**src/rtl/approx_mult_error_monitor.sv**
```systemverilog
// Error-statistics monitor for an unsigned 8x8 approximate multiplier: recomputes the exact
// product and accumulates sum/max error distance, error count and signed bias over 2^WIN_LOG2 samples.
module approx_mult_error_monitor #(
    parameter int WIN_LOG2 = 8,
    parameter int ACC_W    = 16 + WIN_LOG2
) (
    input  logic                clk,
    input  logic                rst_n,
    input  logic                start,
    input  logic                in_valid,
    output logic                in_ready,
    input  logic [7:0]          x,
    input  logic [7:0]          y,
    input  logic [15:0]         z_apx,
    output logic                busy,
    output logic                res_valid,
    input  logic                res_ready,
    output logic [ACC_W-1:0]    sum_ed,
    output logic [15:0]         max_ed,
    output logic [WIN_LOG2:0]   err_cnt,
    output logic [ACC_W:0]      bias,
    output logic [1:0]          fsm_state
);
    // Handshakes: a sample transfers on a rising edge with in_valid && in_ready; a result
    // transfers on a rising edge with res_valid && res_ready. Neither valid waits on ready.
    typedef enum logic [1:0] {IDLE, RUN, DRAIN, DONE} state_t;

    state_t            state, state_nxt;
    logic [WIN_LOG2:0] cnt;
    logic              accept, last_accept, clear;

    logic              v1, v2;
    logic [7:0]        x1, y1;
    logic [15:0]       z1;
    logic [16:0]       d2;
    logic [15:0]       ed2;
    logic              ne2;

    logic [15:0]       exact;
    logic [16:0]       d, neg_d;
    logic [15:0]       ed;

    assign in_ready    = (state == RUN);
    assign busy        = (state == RUN) || (state == DRAIN);
    assign res_valid   = (state == DONE);
    assign fsm_state   = state;
    assign accept      = in_valid && in_ready;
    assign last_accept = accept && (cnt == {1'b0, {WIN_LOG2{1'b1}}});
    assign clear       = (state == IDLE) && start;

    always_ff @(posedge clk or negedge rst_n) begin
        if (!rst_n) state <= IDLE;
        else        state <= state_nxt;
    end

    always_comb begin
        state_nxt = state;
        case (state)
            IDLE:    if (start) state_nxt = RUN;
            RUN:     if (last_accept) state_nxt = DRAIN;
            DRAIN:   if (!v1 && !v2) state_nxt = DONE;
            DONE:    if (res_ready) state_nxt = IDLE;
            default: state_nxt = IDLE;
        endcase
    end

    always_ff @(posedge clk or negedge rst_n) begin
        if (!rst_n)      cnt <= '0;
        else if (clear)  cnt <= '0;
        else if (accept) cnt <= cnt + {{WIN_LOG2{1'b0}}, 1'b1};
    end

    // Stage 1: capture the accepted sample.
    always_ff @(posedge clk or negedge rst_n) begin
        if (!rst_n) begin
            v1 <= 1'b0;
            x1 <= '0;
            y1 <= '0;
            z1 <= '0;
        end else begin
            v1 <= accept;
            if (accept) begin
                x1 <= x;
                y1 <= y;
                z1 <= z_apx;
            end
        end
    end

    // Signed difference is 17 bits so both +65535 and -65535 are representable.
    assign exact = {8'd0, x1} * {8'd0, y1};
    assign d     = {1'b0, z1} - {1'b0, exact};
    assign neg_d = 17'd0 - d;
    assign ed    = d[16] ? neg_d[15:0] : d[15:0];

    always_ff @(posedge clk or negedge rst_n) begin
        if (!rst_n) begin
            v2  <= 1'b0;
            d2  <= '0;
            ed2 <= '0;
            ne2 <= 1'b0;
        end else begin
            v2 <= v1;
            if (v1) begin
                d2  <= d;
                ed2 <= ed;
                ne2 <= (d != 17'd0);
            end
        end
    end

    // Stage 3: accumulate; the window clear happens on the IDLE->RUN edge.
    always_ff @(posedge clk or negedge rst_n) begin
        if (!rst_n) begin
            sum_ed  <= '0;
            max_ed  <= '0;
            err_cnt <= '0;
            bias    <= '0;
        end else if (clear) begin
            sum_ed  <= '0;
            max_ed  <= '0;
            err_cnt <= '0;
            bias    <= '0;
        end else if (v2) begin
            sum_ed  <= sum_ed + {{(ACC_W-16){1'b0}}, ed2};
            bias    <= bias + {{(ACC_W-16){d2[16]}}, d2};
            err_cnt <= err_cnt + {{WIN_LOG2{1'b0}}, ne2};
            if (ed2 > max_ed) max_ed <= ed2;
        end
    end
endmodule

```
**config.mk**
```make
export PLATFORM = asap7
export DESIGN_NAME = approx_mult_error_monitor
export DESIGN_NICKNAME = d
export VERILOG_FILES = /design/src/rtl/approx_mult_error_monitor.sv
export SDC_FILE = /design/constraint.sdc
export NUM_CORES = 1
export LEC_CHECK = 0
export BUFFER_PORTS_ARGS = -buffer_cell BUFx2_ASAP7_75t_R
export CORE_ASPECT_RATIO = 0.7
export CORE_UTILIZATION = 55
export CORNER = WC
export DETAILED_ROUTE_END_ITERATION = 16
export PLACE_DENSITY_LB_ADDON = 0.25
export SLEW_MARGIN = 5
export SYNTH_ARGS = -nofsm -noshare
export SYNTH_HDL_FRONTEND = slang
export SYNTH_SLANG_ARGS = --single-unit
```
**constraint.sdc**
```tcl
# times in ps, capacitances in fF
create_clock -name clk -period 1420 [get_ports clk]
set_input_delay 284 -clock clk [delete_from_list [all_inputs] [get_ports clk]]
set_output_delay 284 -clock clk [all_outputs]
set_load 5 [all_outputs]
```
# [Word level (Yosys, flattened, before mapping)]
# Index checks and enable logic that the tools add are counted.
[word_totals] register_bits=153 output_inout_bits=79 elab_cells=61 inputBits=37
[classes] order_cmp=1 mul=1 n_eq_ne=8 addsub=6 mux=17 n_reduce_logical=14
[op_table] op="16-bit two-way mux" count=4
[op_table] op="25-bit two-way mux" count=2
[op_table] op="24-bit two-way mux" count=2
[op_table] op="9-bit two-way mux" count=4
[op_table] op="25-bit adder" count=1
[op_table] op="24-bit by 16-bit adder with 24-bit output" count=1
[op_table] op="17-bit nonzero test" count=1
[op_table] op="16-bit by 16-bit subtractor with 17-bit output" count=1
[op_table] op="16-bit > comparator" count=1
[op_table] op="8-bit by 8-bit multiplier with 16-bit output" count=1
[op_table] op="1-bit by 16-bit subtractor with 16-bit output (first input constant)" count=1
[op_table] op="9-bit by 1-bit adder with 9-bit output" count=1
[op_table] op="9-bit by 1-bit adder with 9-bit output (second input constant)" count=1
[op_table] op="9-bit by 8-bit == test with 1-bit output (second input constant)" count=1
[op_table] op="2-bit two-way mux" count=4
[op_table] op="2-bit one-hot mux with 4 select lines" count=1
[op_table] op="2-bit by 1-bit != test with 1-bit output (second input constant)" count=3
[op_table] op="2-bit nonzero test" count=3
[op_table] op="2-bit == test (second input constant)" count=2
[op_table] op="1-bit logical AND" count=4
[op_table] op="4-bit AND reduction" count=1
[op_table] op="2-bit by 1-bit == test with 1-bit output (second input constant)" count=1
[op_table] op="1-bit zero test" count=2
[op_table] op="2-bit zero test" count=1
[op_table] op="other kinds (3)" count=3

# [Depth between registers and ports, before layout]
# Gate-level depths: netlist (run 1).
[logic_depth] depth_word=5 depth_mapped=23 ltp_nobuf=21

# [Least setup slack after synthesis (run 1)]
# OpenSTA, ideal clock, no wires.
[synth_timing] kind="reg2reg" startpoint="register y1[2]" endpoint="register ed2[4]" arrival_time_ps=1105.0 path_stages_with_launch=20 setup_ps=34.1 slack_ps=280.9 synth_period_minus_slack_ps=1139.1 cell_sequence="DFFASRHQNx1 > BUFx12f > OR2x2 > FAx1 > XNOR2x2 > OR3x1 > AND2x2 > FAx1 > FAx1 > INVx1 > MAJx2 > AOI221x1 > AO211x2 > AO22x1 > AND3x1 > AOI221x1 > BUFx2 > AO21x1 > XOR2x2 > OA21x2"
[synth_between] elab_chain_len=4
[synth_rtl] element="from (decl)" line="33" rtl="logic [7:0] x1, y1;"
[synth_rtl] element="from (signal assigned)" line="84" rtl="y1 <= y;"
[synth_rtl] element="8-bit by 8-bit multiplier with 16-bit output *" line="91" rtl="assign exact = {8'd0, x1} * {8'd0, y1};"
[synth_rtl] element="16-bit by 16-bit subtractor with 17-bit output *" line="92" rtl="assign d = {1'b0, z1} - {1'b0, exact};"
[synth_rtl] element="1-bit by 16-bit subtractor with 16-bit output" line="93" rtl="assign neg_d = 17'd0 - d;"
[synth_rtl] element="16-bit two-way mux *" line="94" rtl="assign ed = d[16] ? neg_d[15:0] : d[15:0];"
[synth_rtl] element="to (signal assigned)" line="100" rtl="ed2 <= '0;"
[synth_rtl] element="to (signal assigned)" line="106" rtl="ed2 <= ed;"
[synth_rtl] element="to (decl)" line="36" rtl="logic [15:0] ed2;"
# Mark *: on every way between the ends. The rest lies on a longest branch, timed or not.
# A chain may end at the register's enable or synchronous reset.

# [Final worst setup path (run 1)]
[layout_timing] startpoint="register y1[1]" endpoint="register ed2[4]"
# The elaborated chain is that of the path after synthesis.

==> flow_metrics.py, run 1 <==
metrics = {
    "status": {
        "run_status": "completed",
    },
    "clock_network": {
        "numCtsBuffers": 17,
        "cts_setup_buffers": 0,
        "clock-sinks": 152,
        "clockBufferDepth": 2,
        "clock_latency_ps": 115,
        "clkTransAtPathRegs_ps": 18,
        "cts-resized-gates": 0,
        "cts_max_level": 4,
        "cts_hold_buf": 0,
        "cts_tree": "done",
        "root_buffer": "BUFx8",
    },
    "placement": {
        "hpwlAfterDp_um": 2610,
        "placed_cell_area_um2": 191,
        "dp_slack_ps": 161,
        "gp_congestion": 0.582,
        "io_buffer_count": 115,
    },
    "setup_path": {
        "critPathArrivalTime_ps": 1357,
        "rr_worst_depth": 17,
        "crit_type": "reg2reg",
        "cp_max_fo": 14,
        "end_kind": "register",
        "reg2reg_to": "ed2[4]",
        "crit_chain": "OR2x2 -> FAx1 -> XNOR2x2 -> OR3x1 -> AND2x2 -> FAx1 -> FAx1 -> INVx1 -> MAJx2 -> AOI221x1 -> AO211x2 -> AO22x1 -> AND3x1 -> AOI221x1 -> AO21x1 -> XOR2x2 -> OA21x2",
        "worstSetupStartpointType": "register",
        "reg2reg_slack_ps": 140,
        "reg2reg_from": "y1[1]",
        "cp_common_cell": "FAx1",
        "critPathMaxStageDelay_ps": 146,
        "required_ps": 1497,
        "worst_path_max_delay_cell": "FAx1",
    },
    "sta": {
        "max_freq_ghz": 0.781,
        "worst_slack_ps": 140,
        "fin_crit_sh": 0.901,
        "tightest_slew_ps": 306,
        "setup_viol": 0,
        "final.setup.tns_ps": 0,
        "slew_headroom": 0.0444,
        "clock_skew_ps": 9.81,
        "period_minus_slack_ps": 1280,
        "slew_violations": 0,
        "finalHoldViolations": 0,
        "rsz0062_at_grt": "no",
    },
    "hold_path": {
        "worstHoldStart": "d2[2]",
        "min_path_type": "reg2reg",
        "min_to": "d2[2]",
        "holdPathStages": 1,
    },
    "drt": {
        "viasPerCell": 7.46,
        "vias": 12500,
        "wl_m3_um": 1660,
        "drtAntennaViolNets": 0,
        "wl_m2_um": 1360,
        "wirelength_um": 3460,
        "wl_per_cell_um": 2.07,
        "dr.pass1.iters": 4,
        "drt_iter0_drc": 428,
        "drc_errors": 0,
        "wl_m4_um": 370,
    },
    "logic_synthesis": {
        "ys_warn_count": 1,
        "synthArstFlopShare": 1.00,
        "yosysUniqueCellTypes": 47,
        "ys.flop_type": "DFFASRHQNx1",
        "syn_area_um2": 179,
        "ys_ff_latch": 152,
        "avgSynthCellArea_um2": 0.132,
        "ys_seq_area_frac": 0.322,
        "syn_inst": 1356,
    },
    "die": {
        "dieHeight_um": 17.1,
        "pin_count": 116,
        "dieWidth_um": 23.6,
        "start_util": 0.561,
        "die-area_um2": 403,
        "core-area_um2": 319,
        "num_rows": 55,
    },
    "global_routing": {
        "overflow": 0,
        "grt_max_degree": 85,
        "grt_pass1_wl_um": 5580,
        "grtUsageTotal": 0.106,
        "grt_pass1_vias": 11300,
    },
    "finish": {
        "final_cell_area_um2": 197,
        "area_growth_pct": 10.4,
        "drive_above_1_share": 0.343,
        "final_nets": 1647,
        "n_fill_cell": 1719,
        "antenna_cells": 0,
    },
    "run": {
        "cap_violations": 0,
    },
}
## worst max path at each step
| stage | from | to | slack (ps) | cells past startpoint |
|---|---|---|---|---|
| floorplan | y1[2] | ed2[4] | 281 | 19 |
| finish | y1[1] | ed2[4] | 140 | 17 |
| detailed placement | y1[1] | ed2[4] | 161 | 17 |
| global placement | y1[1] | ed2[4] | 187 | 17 |
| CTS | y1[1] | ed2[2] | 145 | 17 |
| global route | y1[1] | ed2[4] | 93 | 17 |
## cells in the mapped netlist, drive strengths merged, types with 8 or more instances
cell type  instances  share of area
AND3              64          0.032
OA21              36          0.021
AO22              11         0.0081
AO221             16          0.013
AO21             107          0.052
XNOR2             82          0.074
DFFASRHQN        152           0.32
OR5                8         0.0052
AND2              72          0.035
OR2               69          0.034
OAI21             34          0.022
AOI21             11         0.0072
BUF              101          0.043
OR4               16         0.0091
OA211             34          0.022
OR3               57          0.028
FA                57          0.065
XOR2              30          0.027
NOR2              64          0.032
OA22              10         0.0081
MAJ               29          0.021
NAND2             69          0.034
INV              184          0.045
## stage by stage
stage               hold slack, ps  cells   util
floorplan                     85.5   1507      -
global placement              90.9   1644  0.597
detailed placement            92.5   1644  0.597
CTS                           91.8   1674  0.619
global route                  93.2   1674  0.619
finish                        91.2   1674  0.619
## critical path, delay by kind of cell, from the launching register on
| kind | cells | cell delay, ps |
|---|---|---|
| fa+ha+maj | 4 | 368 |
| compound gates | 6 | 347 |
| simple gates | 4 | 217 |
| flops | 1 | 145 |
| xor+xnor | 2 | 126 |
| buf+inv | 1 | 34 |
## state kept, by name, summed over array words and instances (netlist names)
signal / flops
max_ed: 16
ed2: 15
v1: 1
fsm_state: 2
ne2: 1
x1: 8
bias: 25
z1: 16
v2: 1
d2: 17
sum_ed: 24
err_cnt: 9
cnt: 9
y1: 8
## cell usage in the layout (no fill, tap or decap), types with 10 or more instances in the layout
cell type	n
XOR2x2	29
AO221x1	15
MAJx2	29
OAI21x1	34
AO22x1	11
DFFASRHQNx1	152
AO21x1	107
BUFx2	127
INVx1	181
AND2x2	72
NOR2x1	62
OR4x1	16
AOI21x1	11
NAND2x1	69
OA211x2	34
XNOR2x2	77
FAx1	57
OA21x2	36
AND3x1	62
OR2x2	69
OA22x2	10
OR3x1	57
TIEHIx1	152
BUFx16f	16
## kinds of logic after synthesis
family | synth area share
AOI/OAI and AO/OA | 0.184
xor gates and xnor gates | 0.101
adders and majority gates | 0.0863
buffers and inverters | 0.0881
DFF | 0.322
other | 0.000244
and+or+nand+nor | 0.218
## per-layer routing
layer,track usage,part of all wire
M5,0.0213,0.021
M3,0.204,0.48
M7,0,0
M2,0.269,0.39
M4,0.0260,0.11
M6,0,0
## cell type report
| type | instances | area (µm²) | area share |
|---|---|---|---|
| clock inverters | 5 | 0.437 | 0.00221 |
| multi-input cells | 918 | 105 | 0.534 |
| repair buffers | 128 | 9.46 | 0.0479 |
| clock buffers | 25 | 6.53 | 0.0331 |
| inverters | 184 | 8.09 | 0.0410 |
| tie cells | 152 | 6.65 | 0.0337 |
| flip-flops and latches | 152 | 57.6 | 0.292 |
| well taps | 110 | 3.21 | 0.0162 |
Power of run 1 is left out: the tool's default activity adds up to more than one toggle a clock period on the data nets, which glitch-free logic cannot reach.
==> inputs of run 2 (changes only) <==
CORE_UTILIZATION = 35   (was 55)
==> flow_metrics.py, run 2 (synthesis gave the netlist of run 1 again) <==
metrics = {
    "sta": {
        "hold_ws_ps": 89.1,
        "tightest_slew_ps": 256,
        "rsz0062_at_grt": "no",
        "slew_violations": 0,
        "setup_viol": 0,
        "finalHoldViolations": 0,
        "max_freq_ghz": 0.794,
        "final.setup.tns_ps": 0,
        "period_minus_slack_ps": 1260,
        "slew_headroom": 0.200,
        "clock_skew_ps": 10.3,
        "fin_crit_sh": 0.887,
    },
    "setup_path": {
        "rr_worst_depth": 17,
        "cp_max_fo": 14,
        "critPathMaxStageDelay_ps": 144,
        "path_depth": 17,
        "reg2reg_to": "ed2[4]",
        "reg2reg_from": "y1[1]",
        "cp_common_cell": "FAx1",
        "critPathArrivalTime_ps": 1343,
        "crit_type": "reg2reg",
        "worst_path_max_delay_cell": "DFFASRHQNx1",
        "critPathTopFamily": "adder cells",
        "reg2reg_slack_ps": 160,
        "end_kind": "register",
        "crit_chain": "OR2x2 -> FAx1 -> XNOR2x2 -> OR3x1 -> AND2x2 -> FAx1 -> FAx1 -> INVx1 -> MAJx2 -> AOI221x1 -> AO211x2 -> AO22x1 -> AND3x1 -> AOI221x1 -> AO21x1 -> XOR2x2 -> OA21x2",
        "startpoint": "y1[1]",
        "required_ps": 1503,
        "crit_buf_inv": 1,
        "worstSetupStartpointType": "register",
        "worstSetupEndpoint": "ed2[4]",
    },
    "die": {
        "dieHeight_um": 20.9,
        "start_util": 0.356,
        "core-area_um2": 502,
        "dieWidth_um": 29.0,
        "die-area_um2": 607,
        "pin_count": 116,
        "num_rows": 69,
    },
    "global_routing": {
        "grt_max_degree": 83,
        "grt_pass1_wl_um": 5930,
        "grtUsageTotal": 0.0759,
        "overflow": 0,
        "grt_pass1_vias": 11500,
    },
    "finish": {
        "stdcell_count": 1742,
        "reg_top3": "bias: 25 flops, sum_ed: 24 flops, d2: 17 flops",
        "layout_common_cells": "181 x INVx1, 152 x DFFASRHQNx1, 152 x TIEHIx1",
        "n_fill_cell": 2521,
        "antenna_cells": 0,
        "multi_input_area_um2": 105,
        "largest_reg_flops": 25,
        "area_growth_pct": 12.2,
        "final_nets": 1650,
        "regMostFlops": "bias",
        "drive_above_1_share": 0.345,
        "final-seq-area_um2": 57.6,
        "layout_commonest_cell": "INVx1",
    },
    "clock_network": {
        "cts_hold_buf": 0,
        "cts_tree": "done",
        "clock_latency_ps": 119,
        "numCtsBuffers": 17,
        "root_buffer": "BUFx8",
        "clock-sinks": 152,
        "cts_setup_buffers": 0,
        "clockBufferDepth": 2,
        "cts_max_level": 4,
        "cts-resized-gates": 0,
        "clkTransAtPathRegs_ps": 22,
    },
    "drt": {
        "vias": 12300,
        "dr.pass1.iters": 4,
        "viasPerCell": 7.08,
        "wl_per_cell_um": 2.14,
        "drtAntennaViolNets": 0,
        "wirelength_um": 3730,
        "drt_iter0_drc": 359,
        "drc_errors": 0,
    },
    "placement": {
        "gp_congestion": 0.568,
        "io_buffer_count": 115,
        "placed_cells": 1710,
        "hpwlAfterDp_um": 2820,
    },
    "hold_path": {
        "min_path_type": "reg2reg",
    },
    "status": {
        "run_status": "completed",
    },
    "run": {
        "cap_violations": 0,
    },
}
[run 2: layout make-up]
cell class | count | area share
tap | 173 | 0.0251
inverter | 184 | 0.0403
clock buffer | 18 | 0.0274
sequential | 152 | 0.287
multi-input combinational | 918 | 0.525
timing repair buffer | 131 | 0.0484
tie | 152 | 0.0331
clock inverter | 14 | 0.0133
[run 2: metrics by stage]
step,util,area [µm²],setup WS (ps)
final,0.400,201,160
after global routing,0.400,201,94.1
after CTS,0.400,201,154
after detailed placement,0.384,193,162
after global placement,0.384,193,176
after floorplan,-,186,281
[run 2: worst min-delay path by stage]
stage	startpoint	to	depth (start not counted)
2_1_floorplan	d2[2]	d2[2]	1
3_3_place_gp	d2[2]	d2[2]	1
3_5_place_dp	d2[2]	d2[2]	1
4_1_cts	d2[2]	d2[2]	1
5_1_grt	d2[2]	d2[2]	1
6_report	d2[2]	d2[2]	1
[run 2: layer usage]
layer / vias to the layer above / wire, µm / track usage
M7: - / 0 / 0
M6: 0 / 0 / 0
M5: 0 / 99 / 0.0177
M4: 101 / 272 / 0.0213
M3: 568 / 1730 / 0.141
M2: 7105 / 1620 / 0.193
M1: 4562 / - / -
Power of run 2 is left out for the same reason.
==> inputs of run 3 (changes only) <==
ABC_AREA = 1   (was not set)
==> flow_metrics.py, run 3 <==
metrics = {
    "logic_synthesis": {
        "synth_top_area_share": 0.335,
        "synth.most_common_cell": "INVx1",
        "yosysUniqueCellTypes": 47,
        "synthTopCellsByCount": "251 x INVx1, 152 x DFFASRHQNx1, 130 x NOR2x1, 122 x NAND2x1, 89 x AO21x1",
        "avgSynthCellArea_um2": 0.129,
        "syn_area_um2": 172,
        "ys_seq_area_frac": 0.335,
        "synthArstFlopShare": 1.00,
        "syn_inst": 1336,
        "ys.flop_type": "DFFASRHQNx1",
        "ys_warn_count": 1,
        "ys_ff_latch": 152,
        "yosys.area.top_type": "DFFASRHQNx1",
        "synth.area.top_cells": "DFFASRHQNx1 33%, FAx1 6.8%, NOR2x1 6.6%",
    },
    "finish": {
        "area_growth_pct": 13.9,
        "antenna_cells": 0,
        "reg_top3": "bias: 25 flops, sum_ed: 24 flops, d2: 17 flops",
        "stdcell_count": 1764,
        "largest_reg_flops": 25,
        "drive_above_1_share": 0.240,
        "regMostFlops": "bias",
        "final_nets": 1674,
        "layout_common_cells": "250 x INVx1, 152 x DFFASRHQNx1, 152 x TIEHIx1",
        "layout_commonest_cell": "INVx1",
    },
    "drt": {
        "dr.pass1.iters": 4,
        "wl_per_cell_um": 2.12,
        "vias": 11900,
        "drt_iter0_drc": 248,
        "wirelength_um": 3740,
        "drtAntennaViolNets": 0,
        "viasPerCell": 6.72,
        "drc_errors": 0,
    },
    "clock_network": {
        "clock-sinks": 152,
        "clockBufferDepth": 2,
        "root_buffer": "BUFx8",
        "clock_latency_ps": 117,
        "cts-resized-gates": 0,
        "cts_tree": "done",
        "clkTransAtPathRegs_ps": 20,
        "cts_setup_buffers": 0,
        "cts_hold_buf": 0,
        "numCtsBuffers": 17,
        "cts_max_level": 4,
    },
    "setup_path": {
        "cp_common_cell": "FAx1",
        "critPathArrivalTime_ps": 1327,
        "cp_max_fo": 12,
        "worstSetupStartpointType": "register",
        "reg2reg_slack_ps": 175,
        "critPathMaxStageDelay_ps": 126,
        "end_kind": "register",
        "crit_chain": "INVx1 -> NAND2x1 -> FAx1 -> INVx1 -> FAx1 -> FAx1 -> FAx1 -> AND2x2 -> NOR2x1 -> INVx1 -> OR3x1 -> OAI21x1 -> AOI21x1 -> OR2x2 -> AOI21x1 -> NOR2x1 -> NAND2x1 -> AO21x1",
        "worst_path_max_delay_cell": "DFFASRHQNx1",
        "crit_type": "reg2reg",
        "required_ps": 1503,
    },
    "run": {
        "cap_violations": 0,
    },
    "global_routing": {
        "grt_max_degree": 74,
        "grt_pass1_wl_um": 5820,
        "overflow": 0,
        "grtUsageTotal": 0.0777,
        "grt_pass1_vias": 10800,
    },
    "sta": {
        "rsz0062_at_grt": "no",
        "fin_crit_sh": 0.876,
        "final.setup.tns_ps": 0,
        "clock_skew_ps": 10.4,
        "slew_violations": 0,
        "period_minus_slack_ps": 1245,
        "setup_viol": 0,
        "finalHoldViolations": 0,
        "max_freq_ghz": 0.803,
        "tightest_slew_ps": 272,
        "slew_headroom": 0.150,
    },
    "placement": {
        "hpwlAfterDp_um": 2960,
        "placed_cells": 1732,
        "io_buffer_count": 115,
        "gp_congestion": 0.572,
    },
    "status": {
        "run_status": "completed",
    },
    "die": {
        "start_util": 0.354,
        "pin_count": 116,
        "dieWidth_um": 28.5,
        "dieHeight_um": 20.6,
        "num_rows": 68,
        "die-area_um2": 586,
        "core-area_um2": 486,
    },
    "hold_path": {
        "min_path_type": "reg2reg",
    },
}
run 3: cell count changes after synthesis, sizes merged, moves of 22 or more:
cell   change
NAND2     +58
NOR2      +72
OR3       -39
OR2       -55
XOR2      +33
OAI22     +32
OA211     -31
XNOR2     -51
AOI21     +22
BUF       -46
INV       +71
run 3: cell type report:
| type | count | area (µm²) |
|---|---|---|
| clock buffers | 21 | 5.86 |
| multi-input cells | 873 | 98.9 |
| fillers | 2497 | 290 |
| repair buffers | 129 | 9.51 |
| clock inverters | 11 | 1.28 |
| flip-flops and latches | 152 | 57.6 |
| tie cells | 152 | 6.65 |
| inverters | 255 | 11.3 |
| well taps | 171 | 4.99 |
run 3: routing by layer:
layer  track usage  wire, µm
M2           0.206      1710
M3           0.139      1670
M4          0.0236       302
M5          0.0130        58
M6               0         1
M7               0         0
run 3: logic make-up after synthesis:
| family | after synthesis | synth area share |
|---|---|---|
| simple gates | 438 | 0.232 |
| buf+inv | 310 | 0.0909 |
| compound gates | 276 | 0.180 |
| flops | 152 | 0.335 |
| xor+xnor | 94 | 0.0878 |
| fa+ha+maj | 65 | 0.0737 |
| other cells | 1 | 0.000254 |
run 3: worst max-delay path, delay by kind of cell (launching register included):
family / cells / cell delay [ps]
adder cells (fa/ha/maj): 4 / 431
AO/OA/AOI/OAI: 4 / 183
flip-flops: 1 / 126
AND/OR/NAND/NOR: 7 / 340
buffers and inverters: 3 / 123
run 3: final timing paths:
check                         from         end  cells past startpoint
max                          x1[4]      ed2[2]                     18
min                        bias[3]     bias[3]                      1
max reg2reg                  x1[4]      ed2[2]                     18
min reg2reg                bias[3]     bias[3]                      1
max in group asynchronous    rst_n  max_ed[11]                      2
min in group asynchronous    rst_n       z1[5]                      1
run 3: per-stage QoR:
step	cell area [µm²]	utilization	hold slack [ps]	setup slack [ps]
after floorplan	179	-	78.8	335
after global placement	189	0.389	81.0	206
after detailed placement	189	0.389	81.8	183
after CTS	196	0.404	82.7	172
after global routing	196	0.404	86.0	115
final	196	0.404	82.8	175
Power of run 3 is left out for the same reason.
